**src/rtl/alu_pkg.sv**
```systemverilog
// Shared opcode encodings and the flag bundle used by the ALU core and its pipeline.
package alu_pkg;

  localparam logic [5:0] OP_ADD = 6'b100000;
  localparam logic [5:0] OP_SUB = 6'b100010;
  localparam logic [5:0] OP_AND = 6'b100100;
  localparam logic [5:0] OP_OR  = 6'b100101;
  localparam logic [5:0] OP_XOR = 6'b100110;
  localparam logic [5:0] OP_NOR = 6'b100111;
  localparam logic [5:0] OP_SRA = 6'b000011;
  localparam logic [5:0] OP_SRL = 6'b000010;
  localparam logic [5:0] OP_SLL = 6'b000000;

  typedef struct packed {
    logic zero;
    logic neg;
    logic carry;
    logic ovf;
    logic err;
  } alu_flags_t;

endpackage

```
**src/rtl/alu_core.sv**
```systemverilog
// Combinational ALU: opcode decode, result and flags for one operand set.
module alu_core
  import alu_pkg::*;
#(
  parameter int NB_DATA   = 8,
  parameter int NB_OPCODE = 6,
  parameter int NB_SHAMT  = $clog2(NB_DATA)
) (
  input  logic [NB_DATA-1:0]   dato_a_i,
  input  logic [NB_DATA-1:0]   dato_b_i,
  input  logic [NB_OPCODE-1:0] opcode_i,
  output logic [NB_DATA-1:0]   result_o,
  output alu_flags_t           flags_o
);

  localparam int MSB = NB_DATA - 1;

  logic [NB_DATA:0]    sum;
  logic [NB_SHAMT-1:0] shamt;
  logic [NB_DATA-1:0]  result;
  logic                carry;
  logic                ovf;
  logic                err;

  // NOTE: every signal driven here gets a default first, so no path leaves one unassigned and no latch is inferred.
  always_comb begin
    sum    = '0;
    result = '0;
    carry  = 1'b0;
    ovf    = 1'b0;
    err    = 1'b0;
    shamt  = dato_b_i[NB_SHAMT-1:0];
    case (opcode_i)
      NB_OPCODE'(OP_ADD): begin
        sum    = {1'b0, dato_a_i} + {1'b0, dato_b_i};
        result = sum[MSB:0];
        carry  = sum[NB_DATA];
        ovf    = (dato_a_i[MSB] == dato_b_i[MSB]) && (result[MSB] != dato_a_i[MSB]);
      end
      NB_OPCODE'(OP_SUB): begin
        // Extra MSB of the widened difference is the unsigned borrow.
        sum    = {1'b0, dato_a_i} - {1'b0, dato_b_i};
        result = sum[MSB:0];
        carry  = sum[NB_DATA];
        ovf    = (dato_a_i[MSB] != dato_b_i[MSB]) && (result[MSB] != dato_a_i[MSB]);
      end
      NB_OPCODE'(OP_AND): result = dato_a_i & dato_b_i;
      NB_OPCODE'(OP_OR):  result = dato_a_i | dato_b_i;
      NB_OPCODE'(OP_XOR): result = dato_a_i ^ dato_b_i;
      NB_OPCODE'(OP_NOR): result = ~(dato_a_i | dato_b_i);
      NB_OPCODE'(OP_SRA): result = $unsigned($signed(dato_a_i) >>> shamt);
      NB_OPCODE'(OP_SRL): result = dato_a_i >> shamt;
      NB_OPCODE'(OP_SLL): result = dato_a_i << shamt;
      default:            err    = 1'b1;
    endcase
  end

  assign result_o      = result;
  assign flags_o.zero  = (result == '0);
  assign flags_o.neg   = result[MSB];
  assign flags_o.carry = carry;
  assign flags_o.ovf   = ovf;
  assign flags_o.err   = err;

endmodule

```
**src/rtl/alu_pipe.sv**
```systemverilog
// Two-stage pipelined ALU: S1 holds operands, S2 holds result and flags, valid/ready on both sides.
module alu_pipe
  import alu_pkg::*;
#(
  parameter int NB_DATA   = 8,
  parameter int NB_OPCODE = 6,
  parameter int NB_SHAMT  = $clog2(NB_DATA)
) (
  input  logic                 clk,
  input  logic                 reset,
  input  logic                 in_valid,
  output logic                 in_ready,
  input  logic [NB_DATA-1:0]   dato_a,
  input  logic [NB_DATA-1:0]   dato_b,
  input  logic [NB_OPCODE-1:0] opcode,
  output logic                 out_valid,
  input  logic                 out_ready,
  output logic [NB_DATA-1:0]   out,
  output logic                 flag_zero,
  output logic                 flag_neg,
  output logic                 flag_carry,
  output logic                 flag_ovf,
  output logic                 err_opcode
);

  logic                 s1_valid_q, s1_valid_d;
  logic [NB_DATA-1:0]   s1_a_q, s1_a_d;
  logic [NB_DATA-1:0]   s1_b_q, s1_b_d;
  logic [NB_OPCODE-1:0] s1_op_q, s1_op_d;
  logic                 s2_valid_q, s2_valid_d;
  logic [NB_DATA-1:0]   s2_res_q, s2_res_d;
  alu_flags_t           s2_flags_q, s2_flags_d;

  logic [NB_DATA-1:0]   core_res;
  alu_flags_t           core_flags;
  logic                 s2_load;
  logic                 s1_load;

  alu_core #(
    .NB_DATA   (NB_DATA),
    .NB_OPCODE (NB_OPCODE),
    .NB_SHAMT  (NB_SHAMT)
  ) u_core (
    .dato_a_i (s1_a_q),
    .dato_b_i (s1_b_q),
    .opcode_i (s1_op_q),
    .result_o (core_res),
    .flags_o  (core_flags)
  );

  // Ready ripples combinationally from out_ready back to in_ready; no skid buffer.
  assign s2_load  = !s2_valid_q || out_ready;
  assign s1_load  = !s1_valid_q || s2_load;
  assign in_ready = s1_load;

  always_comb begin
    s1_valid_d = s1_valid_q;
    s1_a_d     = s1_a_q;
    s1_b_d     = s1_b_q;
    s1_op_d    = s1_op_q;
    s2_valid_d = s2_valid_q;
    s2_res_d   = s2_res_q;
    s2_flags_d = s2_flags_q;
    if (s1_load) begin
      s1_valid_d = in_valid;
      if (in_valid) begin
        s1_a_d  = dato_a;
        s1_b_d  = dato_b;
        s1_op_d = opcode;
      end
    end
    if (s2_load) begin
      s2_valid_d = s1_valid_q;
      if (s1_valid_q) begin
        s2_res_d   = core_res;
        s2_flags_d = core_flags;
      end
    end
  end

  // NOTE: state registers use non-blocking assignments; the payload is reset too so out and flags read 0 after reset.
  always_ff @(posedge clk or posedge reset) begin
    if (reset) begin
      s1_valid_q <= 1'b0;
      s1_a_q     <= '0;
      s1_b_q     <= '0;
      s1_op_q    <= '0;
      s2_valid_q <= 1'b0;
      s2_res_q   <= '0;
      s2_flags_q <= '0;
    end else begin
      s1_valid_q <= s1_valid_d;
      s1_a_q     <= s1_a_d;
      s1_b_q     <= s1_b_d;
      s1_op_q    <= s1_op_d;
      s2_valid_q <= s2_valid_d;
      s2_res_q   <= s2_res_d;
      s2_flags_q <= s2_flags_d;
    end
  end

  assign out_valid  = s2_valid_q;
  assign out        = s2_res_q;
  assign flag_zero  = s2_flags_q.zero;
  assign flag_neg   = s2_flags_q.neg;
  assign flag_carry = s2_flags_q.carry;
  assign flag_ovf   = s2_flags_q.ovf;
  assign err_opcode = s2_flags_q.err;

endmodule

```
**config.mk**
```make
export PLATFORM = asap7
export DESIGN_NAME = alu_pipe
export DESIGN_NICKNAME = d
export VERILOG_FILES = /design/src/rtl/alu_pkg.sv /design/src/rtl/alu_core.sv /design/src/rtl/alu_pipe.sv
export SDC_FILE = /design/constraint.sdc
export NUM_CORES = 1
export LEC_CHECK = 0
export BUFFER_PORTS_ARGS = -buffer_cell BUFx2_ASAP7_75t_R
export CAP_MARGIN = 20
export CORE_MARGIN = 3
export CORE_UTILIZATION = 60
export CORNER = WC
export DETAILED_ROUTE_END_ITERATION = 10
export GPL_TIMING_DRIVEN = 0
export PLACE_DENSITY = 0.9
export SLEW_MARGIN = 20
export SYNTH_ARGS = -nofsm -noshare
export SYNTH_HDL_FRONTEND = slang
export SYNTH_SLANG_ARGS = --single-unit
```
**constraint.sdc**
```tcl
# times in ps, capacitances in fF
create_clock -name clk -period 780 [get_ports clk]
set_input_delay 156 -clock clk [delete_from_list [all_inputs] [get_ports clk]]
set_output_delay 156 -clock clk [all_outputs]
set_load 5 [all_outputs]
```
**asap7_excerpts/config.mk**
```make
# Some lines of asap7/config.mk
# A value set with ?= is a default, which the design's own settings replace.
export DONT_USE_CELLS          = *x1p*_ASAP7* *xp*_ASAP7*
export DONT_USE_CELLS          += SDF* ICG*
export IO_PLACER_H             ?= M4
export IO_PLACER_V             ?= M5
export MIN_ROUTING_LAYER       ?= M2
export MIN_CLK_ROUTING_LAYER   ?= M4
export MAX_ROUTING_LAYER       ?= M7
```
**asap7_excerpts/tech.lef**
```lef
# Some lines of asap7/lef/asap7_tech_1x_201209.lef
LAYER M2
  TYPE ROUTING ;
  DIRECTION HORIZONTAL ;
  WIDTH 0.018 ;
  PITCH 0.045 0.036 ;
END M2
LAYER M3
  TYPE ROUTING ;
  DIRECTION VERTICAL ;
  PITCH 0.036 ;
  WIDTH 0.018 ;
END M3
LAYER M4
  TYPE ROUTING ;
  DIRECTION HORIZONTAL ;
  PITCH 0.048 ;
  WIDTH 0.024 ;
END M4
LAYER M5
  TYPE ROUTING ;
  DIRECTION VERTICAL ;
  PITCH 0.048 ;
  WIDTH 0.024 ;
END M5
LAYER M6
  TYPE ROUTING ;
  DIRECTION HORIZONTAL ;
  PITCH 0.064 ;
  WIDTH 0.032 ;
END M6
LAYER M7
  TYPE ROUTING ;
  DIRECTION VERTICAL ;
  PITCH 0.064 ;
  WIDTH 0.032 ;
  TYPE ROUTING ;
  DIRECTION VERTICAL ;
END M7
# Some lines of asap7/lef/asap7sc7p5t_28_R_1x_220121a.lef
SITE asap7sc7p5t
  CLASS CORE ;
  SIZE 0.054 BY 0.270 ;
END asap7sc7p5t
```
**asap7_excerpts/setRC.tcl**
```tcl
# Some lines of asap7/setRC.tcl
# Resistance in kohm and capacitance in fF, per um of wire. Final timing uses extracted values instead.
set_layer_rc -layer M2 -resistance 4.62311E-02 -capacitance 1.84542E-01
set_layer_rc -layer M3 -resistance 3.63251E-02 -capacitance 1.53955E-01
set_layer_rc -layer M4 -resistance 2.03083E-02 -capacitance 1.89434E-01
set_layer_rc -layer M5 -resistance 1.93005E-02 -capacitance 1.71593E-01
set_layer_rc -layer M6 -resistance 1.18619E-02 -capacitance 1.76146E-01
set_layer_rc -layer M7 -resistance 1.25311E-02 -capacitance 1.47030E-01
set_wire_rc -signal -resistance 3.23151E-02 -capacitance 1.73323E-01
set_wire_rc -clock -resistance 5.13971E-02 -capacitance 1.44549E-01
```
**asap7_excerpts/cells.lib**
```liberty
/* Excerpt of the cell library that the flow read, with its values unchanged. Cells: for some kinds
   of gate, the type with the most total area after synthesis of the first run. It also covers part
   of the worst setup path after layout of the first run. Delay tables are given for some arcs of
   that path. Where several tables fit an arc's edges, the slowest sets its delay; tables that set
   no delay on this path are left out. Further tables are examples, with their first few index
   points only. All files have the units and conditions of the first. Everything else is left out.
   */
/* asap7/lib/NLDM/asap7sc7p5t_AO_RVT_SS_nldm_211120.lib.gz */
library (asap7sc7p5t_AO_RVT_SS_nldm_211120) {
  delay_model : table_lookup;
  capacitive_load_unit (1,ff);
  leakage_power_unit : "1pW";
  time_unit : "1ps";
  voltage_unit : "1V";
  nom_temperature : 100;
  nom_voltage : 0.63;
  operating_conditions (PVT_0P63V_100C) {
    process : 1;
    temperature : 100;
    voltage : 0.63;
  }
  cell (AO21x1_ASAP7_75t_R) {
    area : 0.08748;
    leakage_power () {
      value : 1595.57;
    }
    pin (Y) {
      direction : output;
      function : "(A1 * A2) + (B)";
      max_capacitance : 46.08;
    }
    pin (A1) {
      direction : input;
      capacitance : 0.514506;
      rise_capacitance : 0.514506;
      fall_capacitance : 0.50706;
    }
    pin (A2) {
      direction : input;
      capacitance : 0.528252;
      rise_capacitance : 0.528014;
      fall_capacitance : 0.528252;
    }
    pin (B) {
      direction : input;
      capacitance : 0.529141;
      rise_capacitance : 0.525341;
      fall_capacitance : 0.529141;
    }
  }
}
/* asap7/lib/NLDM/asap7sc7p5t_INVBUF_RVT_SS_nldm_220122.lib.gz */
library (asap7sc7p5t_INVBUF_RVT_SS_nldm_211120) {
  cell (BUFx2_ASAP7_75t_R) {
    area : 0.0729;
    leakage_power () {
      value : 1885.9;
    }
    pin (Y) {
      direction : output;
      function : "A";
      max_capacitance : 92.16;
    }
    pin (A) {
      direction : input;
      capacitance : 0.5065;
      rise_capacitance : 0.5065;
      fall_capacitance : 0.506375;
    }
  }
}
/* asap7/lib/NLDM/asap7sc7p5t_OA_RVT_SS_nldm_211120.lib.gz */
library (asap7sc7p5t_OA_RVT_SS_nldm_211120) {
  power_lut_template (power_template_7x7_x1) {
    variable_1 : input_transition_time;
    variable_2 : total_output_net_capacitance;
  }
  cell (OA21x2_ASAP7_75t_R) {
    area : 0.10206;
    leakage_power () {
      value : 2495.68;
    }
    pin (Y) {
      direction : output;
      function : "(A1 * B) + (A2 * B)";
      max_capacitance : 92.16;
      internal_power () {
        related_pin : "B";
        when : "(!A1 * A2)";
        rise_power (power_template_7x7_x1) {
          index_1 ("5, 10");
          index_2 ("1.44, 2.88, 5.76");
          values ( \
            "0.137654, 0.143701, 0.149335", \
            "0.135728, 0.141562, 0.147293" \
          );
        }
      }
    }
    pin (A1) {
      direction : input;
      capacitance : 0.513005;
      rise_capacitance : 0.508331;
      fall_capacitance : 0.513005;
    }
    pin (A2) {
      direction : input;
      capacitance : 0.542924;
      rise_capacitance : 0.542924;
      fall_capacitance : 0.542145;
    }
    pin (B) {
      direction : input;
      capacitance : 0.531608;
      rise_capacitance : 0.531608;
      fall_capacitance : 0.525547;
    }
  }
}
/* asap7/lib/NLDM/asap7sc7p5t_SEQ_RVT_SS_nldm_220123.lib */
library (asap7sc7p5t_SEQ_RVT_SS_nldm_220123) {
  lu_table_template (delay_template_7x7) {
    variable_1 : input_net_transition;
    variable_2 : total_output_net_capacitance;
  }
  power_lut_template (passive_power_template_7x1) {
    variable_1 : input_transition_time;
  }
  cell (DFFASRHQNx1_ASAP7_75t_R) {
    area : 0.37908;
    leakage_power () {
      value : 4004.39;
    }
    pin (QN) {
      direction : output;
      function : "IQN";
      max_capacitance : 46.08;
      timing () {
        related_pin : "CLK";
        timing_sense : non_unate;
        timing_type : rising_edge;
        cell_fall (delay_template_7x7) {
          index_1 ("5, 10, 20, 40, 80, 160, 320");
          index_2 ("0.72, 1.44, 2.88, 5.76, 11.52, 23.04, 46.08");
          values ( \
            "80.3453, 89.6984, 103.894, 124.444, 157.11, 215.258, 327.35", \
            "82.1774, 91.5516, 105.75, 126.286, 158.988, 217.08, 329.112", \
            "85.879, 95.2297, 109.433, 129.978, 162.66, 220.817, 332.963", \
            "92.7843, 102.134, 116.347, 136.878, 169.595, 227.733, 339.94", \
            "103.8, 113.186, 127.4, 147.952, 180.674, 238.76, 350.848", \
            "119.48, 128.851, 143.06, 163.615, 196.357, 254.443, 366.515", \
            "141.763, 151.05, 165.217, 185.76, 218.484, 276.574, 388.898" \
          );
        }
      }
    }
    pin (CLK) {
      direction : input;
      capacitance : 0.433982;
      rise_capacitance : 0.433982;
      fall_capacitance : 0.433396;
      internal_power () {
        when : "(!D * !RESETN * !SETN * !QN)";
        rise_power (passive_power_template_7x1) {
          index_1 ("5, 10, 20");
          values ( \
            "0.212268, 0.210696, 0.208206" \
          );
        }
      }
    }
    pin (D) {
      direction : input;
      capacitance : 0.527811;
      rise_capacitance : 0.527811;
      fall_capacitance : 0.521693;
    }
    pin (RESETN) {
      direction : input;
      capacitance : 0.704025;
      rise_capacitance : 0.704025;
      fall_capacitance : 0.701066;
    }
    pin (SETN) {
      direction : input;
      capacitance : 1.02641;
      rise_capacitance : 1.02641;
      fall_capacitance : 1.0259;
    }
    ff (IQN,IQNN) {
      clear : "!SETN";
      clocked_on : "CLK";
      next_state : "!D";
      preset : "!RESETN";
    }
  }
}
/* asap7/lib/NLDM/asap7sc7p5t_SIMPLE_RVT_SS_nldm_211120.lib.gz */
library (asap7sc7p5t_SIMPLE_RVT_SS_nldm_211120) {
  lu_table_template (delay_template_7x7_x1) {
    variable_1 : input_net_transition;
    variable_2 : total_output_net_capacitance;
  }
  cell (FAx1_ASAP7_75t_R) {
    area : 0.20412;
    pin (CON) {
      direction : output;
      function : "(!A * !B) + (!A * !CI) + (!B * !CI)";
      max_capacitance : 46.08;
      timing () {
        related_pin : "CI";
        timing_sense : negative_unate;
        timing_type : combinational;
        when : "(A * !B)";
        cell_fall (delay_template_7x7_x1) {
          index_1 ("5, 10, 20, 40, 80, 160, 320");
          index_2 ("0.72, 1.44, 2.88, 5.76, 11.52, 23.04, 46.08");
          values ( \
            "19.9923, 26.496, 39.2845, 64.6904, 115.389, 216.713, 419.268", \
            "21.6189, 28.1491, 41.0496, 66.4891, 117.19, 218.527, 421.116", \
            "24.8813, 31.3667, 44.2687, 69.6948, 120.448, 221.717, 424.262", \
            "31.6799, 38.2585, 50.8605, 76.6521, 127.26, 228.32, 430.818", \
            "41.8858, 50.4605, 65.0699, 90.5809, 140.909, 242.211, 444.273", \
            "55.2905, 67.4817, 86.9333, 118.223, 169.359, 269.178, 472.387", \
            "73.302, 89.2543, 116.497, 158.788, 222.967, 325.665, 527.558" \
          );
        }
      }
    }
    pin (SN) {
      direction : output;
      function : "(A * B * !CI) + (A * !B * CI) + (!A * B * CI) + (!A * !B * !CI)";
      max_capacitance : 46.08;
    }
    pin (A) {
      direction : input;
      capacitance : 1.68142;
      rise_capacitance : 1.68142;
      fall_capacitance : 1.67812;
    }
    pin (B) {
      direction : input;
      capacitance : 1.83977;
      rise_capacitance : 1.83875;
      fall_capacitance : 1.83977;
    }
    pin (CI) {
      direction : input;
      capacitance : 1.3961;
      rise_capacitance : 1.3915;
      fall_capacitance : 1.3961;
    }
  }
  cell (NAND2x1_ASAP7_75t_R) {
    area : 0.08748;
    leakage_power () {
      value : 1019.9;
    }
    pin (Y) {
      direction : output;
      function : "(!A) + (!B)";
      max_capacitance : 46.08;
    }
    pin (A) {
      direction : input;
      capacitance : 0.924899;
      rise_capacitance : 0.924899;
      fall_capacitance : 0.89242;
    }
    pin (B) {
      direction : input;
      capacitance : 0.924444;
      rise_capacitance : 0.924352;
      fall_capacitance : 0.924444;
    }
  }
}
```
Cells and area after synthesis of the first run, for the excerpt's cell types
{"lib_cell": "DFFASRHQNx1", "n": 36, "total_area_um2": 13.647}
{"lib_cell": "OA21x2", "n": 43, "total_area_um2": 4.389}
{"lib_cell": "AO21x1", "n": 34, "total_area_um2": 2.974}
{"lib_cell": "NAND2x1", "n": 30, "total_area_um2": 2.624}
{"lib_cell": "BUFx2", "n": 31, "total_area_um2": 2.260}
{"lib_cell": "FAx1", "n": 4, "total_area_um2": 0.816}
{"lib_cell": "other types (33)", "n": 252, "total_area_um2": 25.894}
{"lib_cell": "all cells", "n": 430, "total_area_um2": 52.605}

Slew, load and delay along the final worst setup path of the first run
Loads are pin plus wire capacitance. Wire resistance can move a delay away from a plain table lookup.
{"block": "layout_launch", "path_type": "reg2reg", "launch_clock_arrival_ps": 80.4}
{"lib_cell": "DFFASRHQNx1", "arc": "CLK->QN", "edge_in_out": "rise->fall", "wire_delay_in_ps": 0.0, "input_transition_ps": 49.6, "load_fF": 3.91, "arc_delay_ps": 126.2}
{"lib_cell": "INVx1", "arc": "A->Y", "edge_in_out": "fall->rise", "wire_delay_in_ps": 0.3, "input_transition_ps": 71.8, "load_fF": 1.75, "arc_delay_ps": 36.9}
{"lib_cell": "BUFx2", "arc": "A->Y", "edge_in_out": "rise->rise", "wire_delay_in_ps": 0.2, "input_transition_ps": 44.8, "load_fF": 10.18, "arc_delay_ps": 66.2}
{"lib_cell": "FAx1", "arc": "B->CON", "edge_in_out": "rise->fall", "wire_delay_in_ps": 1.7, "input_transition_ps": 81.9, "load_fF": 0.96, "arc_delay_ps": 47.8}
{"lib_cell": "INVx1", "arc": "A->Y", "edge_in_out": "fall->rise", "wire_delay_in_ps": 0.1, "input_transition_ps": 50.1, "load_fF": 2.90, "arc_delay_ps": 40.2}
{"lib_cell": "FAx1", "arc": "CI->CON", "edge_in_out": "rise->fall", "wire_delay_in_ps": 0.3, "input_transition_ps": 52.7, "load_fF": 2.31, "arc_delay_ps": 50.1}
{"lib_cell": "MAJx2", "arc": "C->Y", "edge_in_out": "fall->fall", "wire_delay_in_ps": 0.2, "input_transition_ps": 72.8, "load_fF": 0.94, "arc_delay_ps": 56.2}
{"lib_cell": "MAJx2", "arc": "C->Y", "edge_in_out": "fall->fall", "wire_delay_in_ps": 0.1, "input_transition_ps": 16.9, "load_fF": 2.43, "arc_delay_ps": 48.2}
{"lib_cell": "AOI221x1", "arc": "C->Y", "edge_in_out": "fall->rise", "wire_delay_in_ps": 0.4, "input_transition_ps": 26.0, "load_fF": 2.48, "arc_delay_ps": 41.0}
{"lib_cell": "NOR2x1", "arc": "A->Y", "edge_in_out": "rise->fall", "wire_delay_in_ps": 0.5, "input_transition_ps": 72.4, "load_fF": 2.59, "arc_delay_ps": 44.6}
{"lib_cell": "XOR2x2", "arc": "A->Y", "edge_in_out": "fall->fall", "wire_delay_in_ps": 0.1, "input_transition_ps": 46.0, "load_fF": 0.90, "arc_delay_ps": 50.0}
{"lib_cell": "AOI221x1", "arc": "A2->Y", "edge_in_out": "fall->rise", "wire_delay_in_ps": 0.1, "input_transition_ps": 16.1, "load_fF": 1.59, "arc_delay_ps": 32.3}
{"lib_cell": "AO32x1", "arc": "A1->Y", "edge_in_out": "rise->rise", "wire_delay_in_ps": 0.1, "input_transition_ps": 52.1, "load_fF": 0.66, "arc_delay_ps": 45.2}
{"lib_cell": "BUFx3", "arc": "A->Y", "edge_in_out": "rise->rise", "wire_delay_in_ps": 0.0, "input_transition_ps": 21.6, "load_fF": 0.68, "arc_delay_ps": 25.7}
{"block": "layout_path_end", "arrival_ps": 795.0, "t_required_ps": 834.6, "path_slack_ps": 39.6}

==> out/summary.md, run 1 <==
In this run the static leakage power is 612.5 nW. The clock tree synthesis step divided the H-tree into 2 levels. Summed over all layers, the routed wires come to 1311 um. The average instance in the mapped netlist occupies 0.1223 um2.

For the finished layout, the period the worst path requires is 740.4 ps. The logs give 9.595 ps for the clock skew and 18 for the largest net degree at the start of global routing. In this run the deepest clock path goes through 2 buffers. During I/O placement, the number of pins put on the boundary was 41. The horizontal die dimension is 15.36 um, and the reg2reg setup slack is 40 ps. The worst reg2reg path startpoint is s1_b_q[1].

Clock-pin slew was measured on the worst setup and hold paths at 50 ps. Once placement finished, the instance area stood at 59.40 um2. The quantity of hold-fixing buffers added after cts was 0; the area of the die was 236.0 um2. TritonCTS built the clock tree.

The fraction of layout instances using a drive strength above 1 is 0.4602, and the layout-stage area growth over the synthesis result is 14.22%. VDD sags by at most 0.9161 mV. For this run, the slowest stage of the critical path takes 126 ps. The flow ran to the end, and the final reports show no timing, DRC or antenna violations. The category of the worst setup path capture point is a flip-flop. After detailed routing, the number of vias per cell comes to 7.761.

After synthesis, the cell types taking the most area are DFFASRHQNx1, OA21x2, OA211x2, AO21x1, NAND2x1. The number of setup violations in the final report is 0. The source of the critical timing path is s1_b_q[1]. The flop and latch count out of synthesis is 36.

The detailed router placed 4509 vias in this run. Detailed placement finished with a half-perimeter wire length of 1063 um. The run gives 0 as the max-slew violation count. The worst register-to-register path has a depth of 13.

The first TritonRoute pass finished after 6 iterations. Among all cell types in the netlist, the one instantiated most often is OA21x2. Total global-route track usage: 0.06651.

The endpoint identified for the worst register-to-register timing path is flag_zero. Setup repair after global routing left no endpoint under its margin. For this run, the top clock speed supported by timing is 1351 MHz. The clock drives 36 sinks. Number of buffer cells added on primary ports: 40. The fraction of the yosys area taken by sequential cells is 0.2594. The placement row count came out at 33. The tools report the final count of hold timing violations as 0. The tightest slew margin relative to the limit was 0.6276; the count of maximum capacitance violations was 0. Counting buffers and inverters, the worst setup path is 13 cells deep.

The number of cells produced by synthesis was 430; the number of DRC violations after detailed-routing iteration 0 was 157. The effective utilization at floorplan is 0.6357. The synthesized netlist contains 39 unique library cells. Along the worst path, the maximum fanout reaches 11. The slowest cell on the critical path was DFFASRHQNx1. The tools report the final weighted congestion of routability-driven global placement as 0.5997. The area share of the leading cell type in the synthesized netlist is 0.2594.

The total number of yosys warnings was 1; the diode insertion count for antenna repair was 0. For the pin with the worst max-slew slack, the measured transition is 119.2 ps. For the final routed database, the setup TNS stands at 0 ps. The proportion of synthesized flip-flops having asynchronous set or reset is 1.000. The path class of the tightest hold or removal check is input pin to asynchronous set/reset pin.

Die extent in y: 15.36 um. The critical path ends at flag_zero. The utilization of the core after routing was 0.7260; the first-pass GRT wire length was 2028 um. The tools report the number of buffers created by CTS as 5. The critical path goes through INVx1, BUFx2, FAx1, INVx1, FAx1, MAJx2, MAJx2, AOI221x1, NOR2x1, XOR2x2, AOI221x1, AO32x1, BUFx3. In the synthesized netlist the dominant register cell turns out to be DFFASRHQNx1.

The cell type group with the largest total delay on the critical path was adder cells. Counting instances in the post-synthesis netlist gives the leading cell types as OA21x2, INVx1, DFFASRHQNx1. After clock tree synthesis, the repair step resized 0 gates.

The via count of the first global-routing pass came out at 3941. The data arrival at the endpoint of the critical path was 795 ps; the period utilization was 0.9493. Dividing the detail-routed wire length by the instance count gives 2.256 um. Buffers added to address setup during post-CTS repair amount to 0. The run gives 544 as the total number of nets in the final design.

The tools report the CTS root buffer as BUFx2. Of all cell types, the one taking the most synthesized area is DFFASRHQNx1. In this run the cell area of the synthesized design comes to 52.61 um2. Clock latency on the worst-skew pair, taken at its later pin, is 84 ps. Together, buffers and inverters on the worst path number 4. The worst setup path is of the flip-flop to flip-flop kind. The number of remaining DRC errors came out at 0.

The worst path required time was 835 ps. The total area inside the core boundary comes to 82.76 um2. The element type at the critical path start is a flip-flop.

The post-layout instance area came out at 60.08 um2. For the setup slack after placement, the log shows 59.09 ps. The total grt overflow was 0; the cell area power density was 3162 nW/um2. The run gives 0 as the post-detailed-route count of antenna-violating nets.

Setup slack on the critical path of the routed design comes to 39.57 ps.
## cells in the final DEF (no fill, tap or decap), types with 2 or more instances in the layout
cell         count
AND4x1           9
OR3x1           13
INVx1           40
AND3x1          14
OR4x1            8
OA22x2           4
FAx1             4
BUFx3            3
MAJx2           12
AOI211x1         2
OR2x2           19
OR5x1            4
OA21x2          43
XOR2x2           5
AND2x2          15
OA222x2          3
AOI21x1          6
AND5x1           7
TIEHIx1         36
AO32x1           7
AO21x1          34
NAND2x1         30
AOI221x1         3
BUFx10           2
BUFx2           78
NOR2x1           8
OAI21x1         12
XNOR2x2         12
DFFASRHQNx1     36
BUFx6f           5
OA211x2         30
## cell type report
| class | instances | area, um2 |
|---|---|---|
| Multi-Input combinational cell | 312 | 33.80 |
| Timing Repair Buffer | 42 | 3.324 |
| Fill cell | 457 | 22.67 |
| Clock buffer | 8 | 0.6853 |
| Sequential cell | 36 | 13.65 |
| Tap cell | 66 | 1.925 |
| Buffer | 39 | 3.251 |
| Tie cell | 36 | 1.575 |
| Inverter | 42 | 1.881 |
## through the flow
stage,power [mW],cells,hold slack (ps)
6_report,0.1900,581,75.40
5_1_grt,0.1964,581,69.91
4_1_cts,0.1890,581,74.00
3_5_place_dp,0.1652,573,84.77
3_3_place_gp,0.1627,571,83.97
2_1_floorplan,0.1479,465,80.63
## cell families after synthesis
kind of cell,Yosys count,synth area share
buf+inv,81,0.09728
other cells,1,0.0008315
simple gates,131,0.2331
compound gates,148,0.3121
fa+ha+maj,16,0.04545
flops,36,0.2594
xor+xnor,17,0.05183
## sequential cells by signal, indices dropped and copies added, names as in the netlist
name / cells
out: 8
s1_a_q: 8
s1_b_q: 8
s1_op_q: 6
err_opcode: 1
flag_carry: 1
flag_ovf: 1
flag_zero: 1
out_valid: 1
s1_valid_q: 1
## per-layer routing
layer  routed length, um  part of all wire  global-route usage  vias up
M1                     -                 -                   -     1661
M2                   407              0.31              0.1418     2348
M3                   617              0.47              0.1291      448
M4                   225              0.17             0.03175       52
M5                    59             0.045             0.02093        0
M6                     0                 0                   0        0
M7                     0                 0                   0        -
## power breakdown
part	leakage, nW	switching (mW)	internal [mW]	total, mW
sequential	92.2	0.00561	0.0459	0.0516
clock	9.90	0.0143	0.0104	0.0247
combinational	510	0.0589	0.0543	0.114
total	613	0.0788	0.111	0.190
## worst min path at each step
| stage | start | endpoint | slack, ps | depth (start not counted) |
|---|---|---|---|---|
| global route | reset | err_opcode | 70 | 2 |
| global placement | out[0] | out[0] | 84 | 1 |
| floorplan | out[0] | out[0] | 81 | 1 |
| detailed placement | out[0] | out[0] | 85 | 1 |
| finish | reset | flag_ovf | 75 | 2 |
| CTS | reset | flag_ovf | 74 | 2 |
No activity file was read; power rests on OpenSTA's default activity.
==> run 2: changes to the inputs <==
Settings changed: ABC_AREA from default to 1, CORE_ASPECT_RATIO from default to 0.9, CORE_UTILIZATION 60 to 61, PLACE_DENSITY 0.9 to 0.86.
==> run 2 against run 1 <==
Critical path depth unchanged; combinational power up 9.6%; register-to-register slack better by 44 ps; count of clock-buffer cells in the layout down 1; non-clock buffer count down 20; global-route usage down 0.25 points; largest cell class unchanged; highest routed layer unchanged.
==> out/summary.md, run 2 <==
The flow ran to the end, and the final reports show no timing, DRC or antenna violations. The most common library cell in the layout ignoring fill and taps was NOR2x1. The cell-internal power was 0.1030 mW (-6.8%). The tools report the deepest level of the CTS H-tree as 2 (unchanged).

The length of the first detailed-routing pass in iterations is 4 (-2), and the fraction of the mapped netlist area in adder cells is 0.02091 (-0.02454). The placement row count is 33 (unchanged). The run gives 493 (+15%) as the number of cells produced by synthesis. Dominant cell type by area after synthesis: DFFASRHQNx1.

The area share of the leading cell type in the synthesized netlist is 0.2358 (-0.02360), and the final weighted congestion of routability-driven global placement is 0.6172 (+2.9%). Number of gates given a new drive strength after cts: 0 (unchanged). For the area inside the core boundary, the log shows 90.94 um2 (+9.9%). The shortest period the worst path allows was 696.4 ps (-44.05 ps); the routed wire length was 1300 um (-0.84%). The data arrival at the endpoint of the critical path is 775 ps (-20 ps).

The flop and latch count out of synthesis was 36 (unchanged). The actual slew at the worst max-slew pin came out at 163.8 ps (+44.58 ps). The logs give 36 (unchanged) for the number of sinks handled by clock tree synthesis and 636 (+11%) for the placed cell count. The switching share of total power came out at 0.4944 (+0.07953). For the post-layout instance area, the log shows 65.39 um2 (+8.8%). Highest fanout seen on the critical path: 11 (unchanged). Layout-stage area growth over the synthesis result: 13.00%. The via count of the first global-routing pass is 4207 (+6.7%), and the fraction of the yosys area taken by sequential cells is 0.2358 (-0.02360).

The largest net degree at the start of global routing came out at 18 (unchanged). The most frequent cell after synthesis was NOR2x1. The diode insertion count for antenna repair is 0 (unchanged). The portion of total power attributed to sequential cells was 0.257 (-0.014); the clock transition at the registers of the reported paths was 54 ps (+5 ps). The total number of yosys warnings is 1 (unchanged). Distinct cell type count of the synthesized netlist: 37 (-5.1%). The number of remaining DRC errors was 0 (unchanged); the synthesized area per cell was 0.1174 um2 (-4.1%).

The clock skew is 8.587 ps (-1.008 ps). The total number of nets in the final design came out at 607 (+12%). Kind of critical path: flip-flop to flip-flop. The first-pass GRT wire length is 2071 um (+2.1%), and the number of vias in the routed layout is 4433 (-1.7%).

Tightest slew margin relative to the limit: 0.4883 (-0.1393). The number of buffers created by CTS came out at 5 (unchanged). The average vias per placed instance came out at 6.884 (-11%). Number of cells on the worst reg-to-reg path: 13 (unchanged).

For the post-detailed-route count of antenna-violating nets, the log shows 0 (unchanged). Net switching power: 0.1013 mW (+29%). The area of the die is 247.9 um2 (+5.0%). The proportion of synthesized flip-flops having asynchronous set or reset came out at 1.000 (unchanged). The fraction of layout instances using a drive strength above 1 was 0.2266 (-0.2336); the setup total negative slack was 0 ps (unchanged). The tightest min-delay check is of the input pin to asynchronous set/reset pin type.

The post-CTS repair timing setup buffer count was 0 (unchanged); the period utilization was 0.8928 (-0.05648). The compound-cell area share of the yosys netlist is 0.2366 (-0.07550), and the synthesized area is 57.87 um2 (+10%). For the I/O pin total, the log shows 41 (unchanged). The combinational family with the most area after synthesis was simple AND/OR/NAND/NOR gates. The number of buffer cells added on primary ports was 40 (unchanged); the worst path required time was 859 ps (+24 ps).

For the number of setup violations in the final report, the log shows 0 (unchanged). The quantity of hold-fixing buffers added after cts is 0 (unchanged). The simple-gate share of the synthesized area works out to 0.3936 (+0.1605). The cell area after placement came out at 64.60 um2 (+8.8%).

Setup repair after global routing left no endpoint under its margin. The tools report the source-to-sink clock delay at the later pin of the worst-skew pair as 82 ps (-2 ps). The horizontal die dimension works out to 16.27 um (+5.9%). Average wire length per cell after detail routing: 2.019 um (-11%).

The max-slew violation count was 0 (unchanged); the die extent in y was 15.24 um (-0.81%). The logs give 1436 MHz (+6.3%) for the achievable frequency and 0.611 (+0.012) for the combinational power share. After synthesis, the cell types taking the most area are DFFASRHQNx1, NOR2x1, NAND2x1, AOI21x1, NAND3x1. The standby leakage power is 608.1 nW (-0.73%), and the count of maximum capacitance violations is 0 (unchanged). The category of the worst setup path capture point is a flip-flop. For the total grt overflow, the log shows 0 (unchanged). The detailed-placement wirelength estimate is 1116 um (+4.9%). The tools report the peak ir drop on the vdd network as 1.426 mV (+56%). The fraction of synthesized cell area in xor and xnor cells was 0.02545 (-0.02638); the final non-filler cell total was 644 (+11%). The total global-route track usage was 0.06403 (-0.002478). The cell area power density was 3133 nW/um2 (-0.91%); the effective utilization at floorplan was 0.6364 (+0.0007028). TritonCTS built the clock tree. The tools report the number of DRC violations after detailed-routing iteration 0 as 102 (-35%). The most used flip-flop cell after synthesis is DFFASRHQNx1.

The cell sitting at the root of the clock tree is a BUFx2. The worst setup path is launched from a flip-flop. For the final count of hold timing violations, the log shows 0 (unchanged).

The total power of the final layout is 0.2049 mW (+7.8%). The largest buffer count on any clock path came out at 2 (unchanged). For the clock network fraction of design power, the log shows 0.132 (+0.002).

The utilization of the core after routing came out at 0.7191 (-0.006943). The commonest cells after synthesis are NOR2x1, NAND2x1, INVx1. In the layout the commonest cells are NOR2x1, NAND2x1, INVx1.
==> run 2: cell types whose count changed after synthesis, moves of 11 or more <==
cell     change
OR2x2       -16
AND3x1      +20
AOI21x1     +31
OA211x2     -30
NAND2x1     +33
INVx1       +19
XNOR2x2     -11
NOR2x1      +57
OA21x2      -36
BUFx2       -20
OAI21x1     +18
NAND3x1     +21
==> run 2: power by group through the flow <==
| stage | clock, mW | sequential (mW) | combinational, mW |
|---|---|---|---|
| after floorplan | 0 | 0.0528 | 0.106 |
| after global placement | 0 | 0.0536 | 0.122 |
| after detailed placement | 0 | 0.0538 | 0.125 |
| after CTS | 0.0271 | 0.0527 | 0.125 |
| after global routing | 0.0286 | 0.0533 | 0.131 |
| final | 0.0270 | 0.0527 | 0.125 |
==> run 2: layout make-up <==
type	count	area, um2
clock buffer	7	0.7144
tie	36	1.575
tap	66	1.925
fill	519	25.54
inverter	71	3.368
clock inverter	1	0.07290
multi-input combinational	366	39.15
buffer	19	1.677
timing repair buffer	42	3.266
sequential	36	13.65
==> run 2: worst paths after layout <==
check	end	from	slack (ps)
min in group clk	out_valid	out_ready	78
hold / removal	s1_op_q[4]	reset	77
setup / recovery	flag_zero	s1_b_q[1]	84
hold reg to reg	flag_ovf	flag_ovf	83
setup reg to reg	flag_zero	s1_b_q[1]	84
max in group asynchronous	s1_b_q[1]	reset	612
==> run 2: stage by stage <==
| stage | hold slack (ps) | setup slack (ps) |
|---|---|---|
| after global placement | 83.48 | 105.9 |
| final | 76.99 | 83.62 |
| after detailed placement | 85.70 | 97.93 |
| after CTS | 76.77 | 92.00 |
| after global routing | 71.86 | 54.60 |
| after floorplan | 80.30 | 153.8 |
==> run 2: layer usage <==
| metal | track usage | vias to the layer above | wire length, um |
|---|---|---|---|
| M4 | 0.02521 | 36 | 170 |
| M6 | 0 | 0 | 0 |
| M5 | 0.01635 | 0 | 41 |
| M1 | - | 1715 | - |
| M3 | 0.1312 | 290 | 635 |
| M7 | 0 | - | 0 |
| M2 | 0.1366 | 2392 | 452 |
==> run 2: worst max-delay path: stages, from the launching register on <==
cell,delay [ps]
DFFASRHQNx1,114
INVx1,65
BUFx3,75
FAx1,79
INVx1,42
FAx1,89
AND3x1,50
NOR2x1,21
NAND3x1,29
NOR2x1,30
NAND2x1,24
NOR2x1,25
NAND3x1,30
OAI21x1,18
==> run 2: kinds of logic after synthesis <==
family / after synthesis
buf+inv: 90
simple gates: 224
xor+xnor: 9
other cells: 1
flops: 36
fa+ha+maj: 7
compound gates: 126
==> run 3: changes to the inputs <==
Settings changed: CORE_MARGIN 3 to 1, CORE_UTILIZATION 61 to 62, CTS_BUF_LIST from default to BUFx4_ASAP7_75t_R BUFx8_ASAP7_75t_R, PLACE_DENSITY 0.86 to 0.87.
==> run 3 against run 2 <==
Design area grew 0.22%; routed wire length decreased by 8.9%; critical path depth unchanged; register-to-register slack improved by 5 ps; setup slack better by 5.4 ps; critical endpoint unchanged; largest cell class unchanged; largest power group unchanged.
==> out/summary.md, run 3 (synthesis results as in run 2) <==
The tools report the element type at the critical path start as a flip-flop. The period utilization was 0.8858 (-0.006953). Setup repair after global routing left no endpoint under its margin.

The highest fanout seen on the critical path was 11 (unchanged). The tools report the count of maximum capacitance violations as 0 (unchanged). The number of buffer cells added on primary ports is 40 (unchanged). STA classifies the critical path endpoint as a flip-flop. Largest buffer count on any clock path: 2 (unchanged). Clock transition at the registers of the reported paths: 34 ps (-20 ps). The layout-stage area growth over the synthesis result is 13.25%, and the final weighted congestion of routability-driven global placement is 0.6588 (+6.7%). The worst path required time is 856 ps (-3 ps). The tightest slew margin relative to the limit is 0.4954 (+0.007088), and the number of gates given a new drive strength after cts is 0 (unchanged). Kind of critical path: flip-flop to flip-flop.

Number of vias in the routed layout: 4327 (-2.4%). The post-detailed-route count of antenna-violating nets was 0 (unchanged); the number of sinks handled by clock tree synthesis was 36 (unchanged). Layout filler cell count: 477 (-8.1%). The length of the first detailed-routing pass in iterations was 4 (unchanged). The tree is rooted in a BUFx4.

The tools report the achievable frequency as 1447 MHz (+0.78%). The actual slew at the worst max-slew pin was 161.5 ps (-2.268 ps). In this design, the critical path's most frequently occurring cell is NOR2x1.

The average vias per placed instance was 6.719 (-2.4%). On the critical path the largest part of the delay comes from simple AND/OR/NAND/NOR gates. The data arrival at the endpoint of the critical path came out at 767 ps (-8 ps). I/O pin total: 41 (unchanged). The setup total negative slack was 0 ps (unchanged). Largest net degree at the start of global routing: 18 (unchanged). For the quantity of hold-fixing buffers added after cts, the log shows 0 (unchanged). The deepest level of the CTS H-tree was 2 (unchanged). Leaving out fill and tap cells, the most frequent cells in the layout are NOR2x1, NAND2x1, INVx1.

The average wire length per cell after detail routing is 1.839 um (-8.9%), and the peak ir drop on the vdd network is 1.384 mV (-3.0%). The worst setup margin is 89.04 ps (+5.423 ps). The fraction of layout instances using a drive strength above 1 works out to 0.2266 (unchanged). Total number of nets in the final design: 607 (unchanged). The signal on the critical path passes through INVx1, BUFx3, FAx1, INVx1, FAx1, AND3x1, NOR2x1, NAND3x1, NOR2x1, NAND2x1, NOR2x1, NAND3x1, OAI21x1. Setup slack after placement: 96.30 ps (-1.634 ps). The logs give 81 ps (about the same) for the source-to-sink clock delay at the later pin of the worst-skew pair and 0.6398 (+0.003384) for the effective utilization at floorplan. The run gives 0 (unchanged) as the max-slew violation count. The horizontal die dimension is 12.18 um (-25%).

The run gives 136.0 um2 (-45%) as the area of the die. The number of setup violations in the final report was 0 (unchanged); the via count of the first global-routing pass was 4029 (-4.2%). The run gives 1184 um (-8.9%) as the routed wire length. The post-CTS repair timing setup buffer count was 0 (unchanged).

The slowest cell on the critical path is DFFASRHQNx1. The detailed-placement wirelength estimate was 1013 um (-9.2%). The min-delay analysis places its worst path in the category flip-flop to flip-flop. The sum of buffers and inverters on the critical path came out at 3 (unchanged). Number of DRC violations after detailed-routing iteration 0: 56 (-45%). Final count of hold timing violations: 0 (unchanged). TritonCTS built the clock tree. The logs give 1927 um (-7.0%) for the first-pass GRT wire length and 0.2080 mW (+1.5%) for the total power of the final layout.

The delay of the slowest critical-path stage is 111 ps (-2 ps). The run gives 0.1097 (+0.04570) as the total global-route track usage. The library cell used most frequently in the layout, excluding fill and tap cells, is NOR2x1. The number of buffers created by CTS came out at 5 (unchanged).

For the number of remaining DRC errors, the log shows 0 (unchanged). Area inside the core boundary: 90.45 um2 (-0.53%). The run gives 611.6 nW (+0.58%) as the standby leakage power. The total grt overflow is 0 (unchanged), and the cell area power density is 3174 nW/um2 (+1.3%).

The run finished with clean final reports. The clock skew came out at 5.440 ps (-3.147 ps). The diode insertion count for antenna repair is 0 (unchanged).

The placement row count was 33 (unchanged); the shortest period the worst path allows was 691.0 ps (-5.423 ps). Die extent in y: 11.17 um (-27%).
-- run 3: routing by layer --
metal / track usage / wire length (um)
M3: 0.2336 / 611
M7: 0 / 0
M6: 0 / 0
M2: 0.2526 / 411
M5: 0.01506 / 18
M4: 0.02888 / 142
-- run 3: metrics by stage --
step                std cells  hold slack, ps  instance area (um2)    util
floorplan                 528           80.30                59.40       -
global placement          634           83.55                64.24  0.7102
detailed placement        636           84.13                64.60  0.7142
CTS                       644           83.58                65.54  0.7245
global route              644           80.82                65.54  0.7245
finish                    644           83.22                65.54  0.7245
-- run 3: cell type report --
type | count | area [um2] | share of cell area
Clock buffer | 7 | 0.8602 | 0.01313
Tie cell | 36 | 1.575 | 0.02403
Clock inverter | 1 | 0.07290 | 0.001112
Buffer | 19 | 1.677 | 0.02558
Sequential cell | 36 | 13.65 | 0.2082
Inverter | 71 | 3.368 | 0.05139
Timing Repair Buffer | 42 | 3.266 | 0.04983
Multi-Input combinational cell | 366 | 39.15 | 0.5973
Tap cell | 66 | 1.925 | 0.02937
-- run 3: path summary, 6_finish.rpt --
path	end	slack, ps	start	depth (start not counted)
min in group asynchronous	s1_op_q[2]	84	reset	2
worst max register to register	flag_zero	89	s1_b_q[1]	13
worst min-delay path	flag_carry	83	flag_carry	1
max in group asynchronous	s1_b_q[1]	611	reset	3
worst max-delay path	flag_zero	89	s1_b_q[1]	13
worst min register to register	flag_carry	83	flag_carry	1
-- run 3: power breakdown --
| group | switching (mW) | internal, mW |
|---|---|---|
| sequential | 0.00780 | 0.0449 |
| clock | 0.0145 | 0.0162 |
| combinational | 0.0781 | 0.0459 |
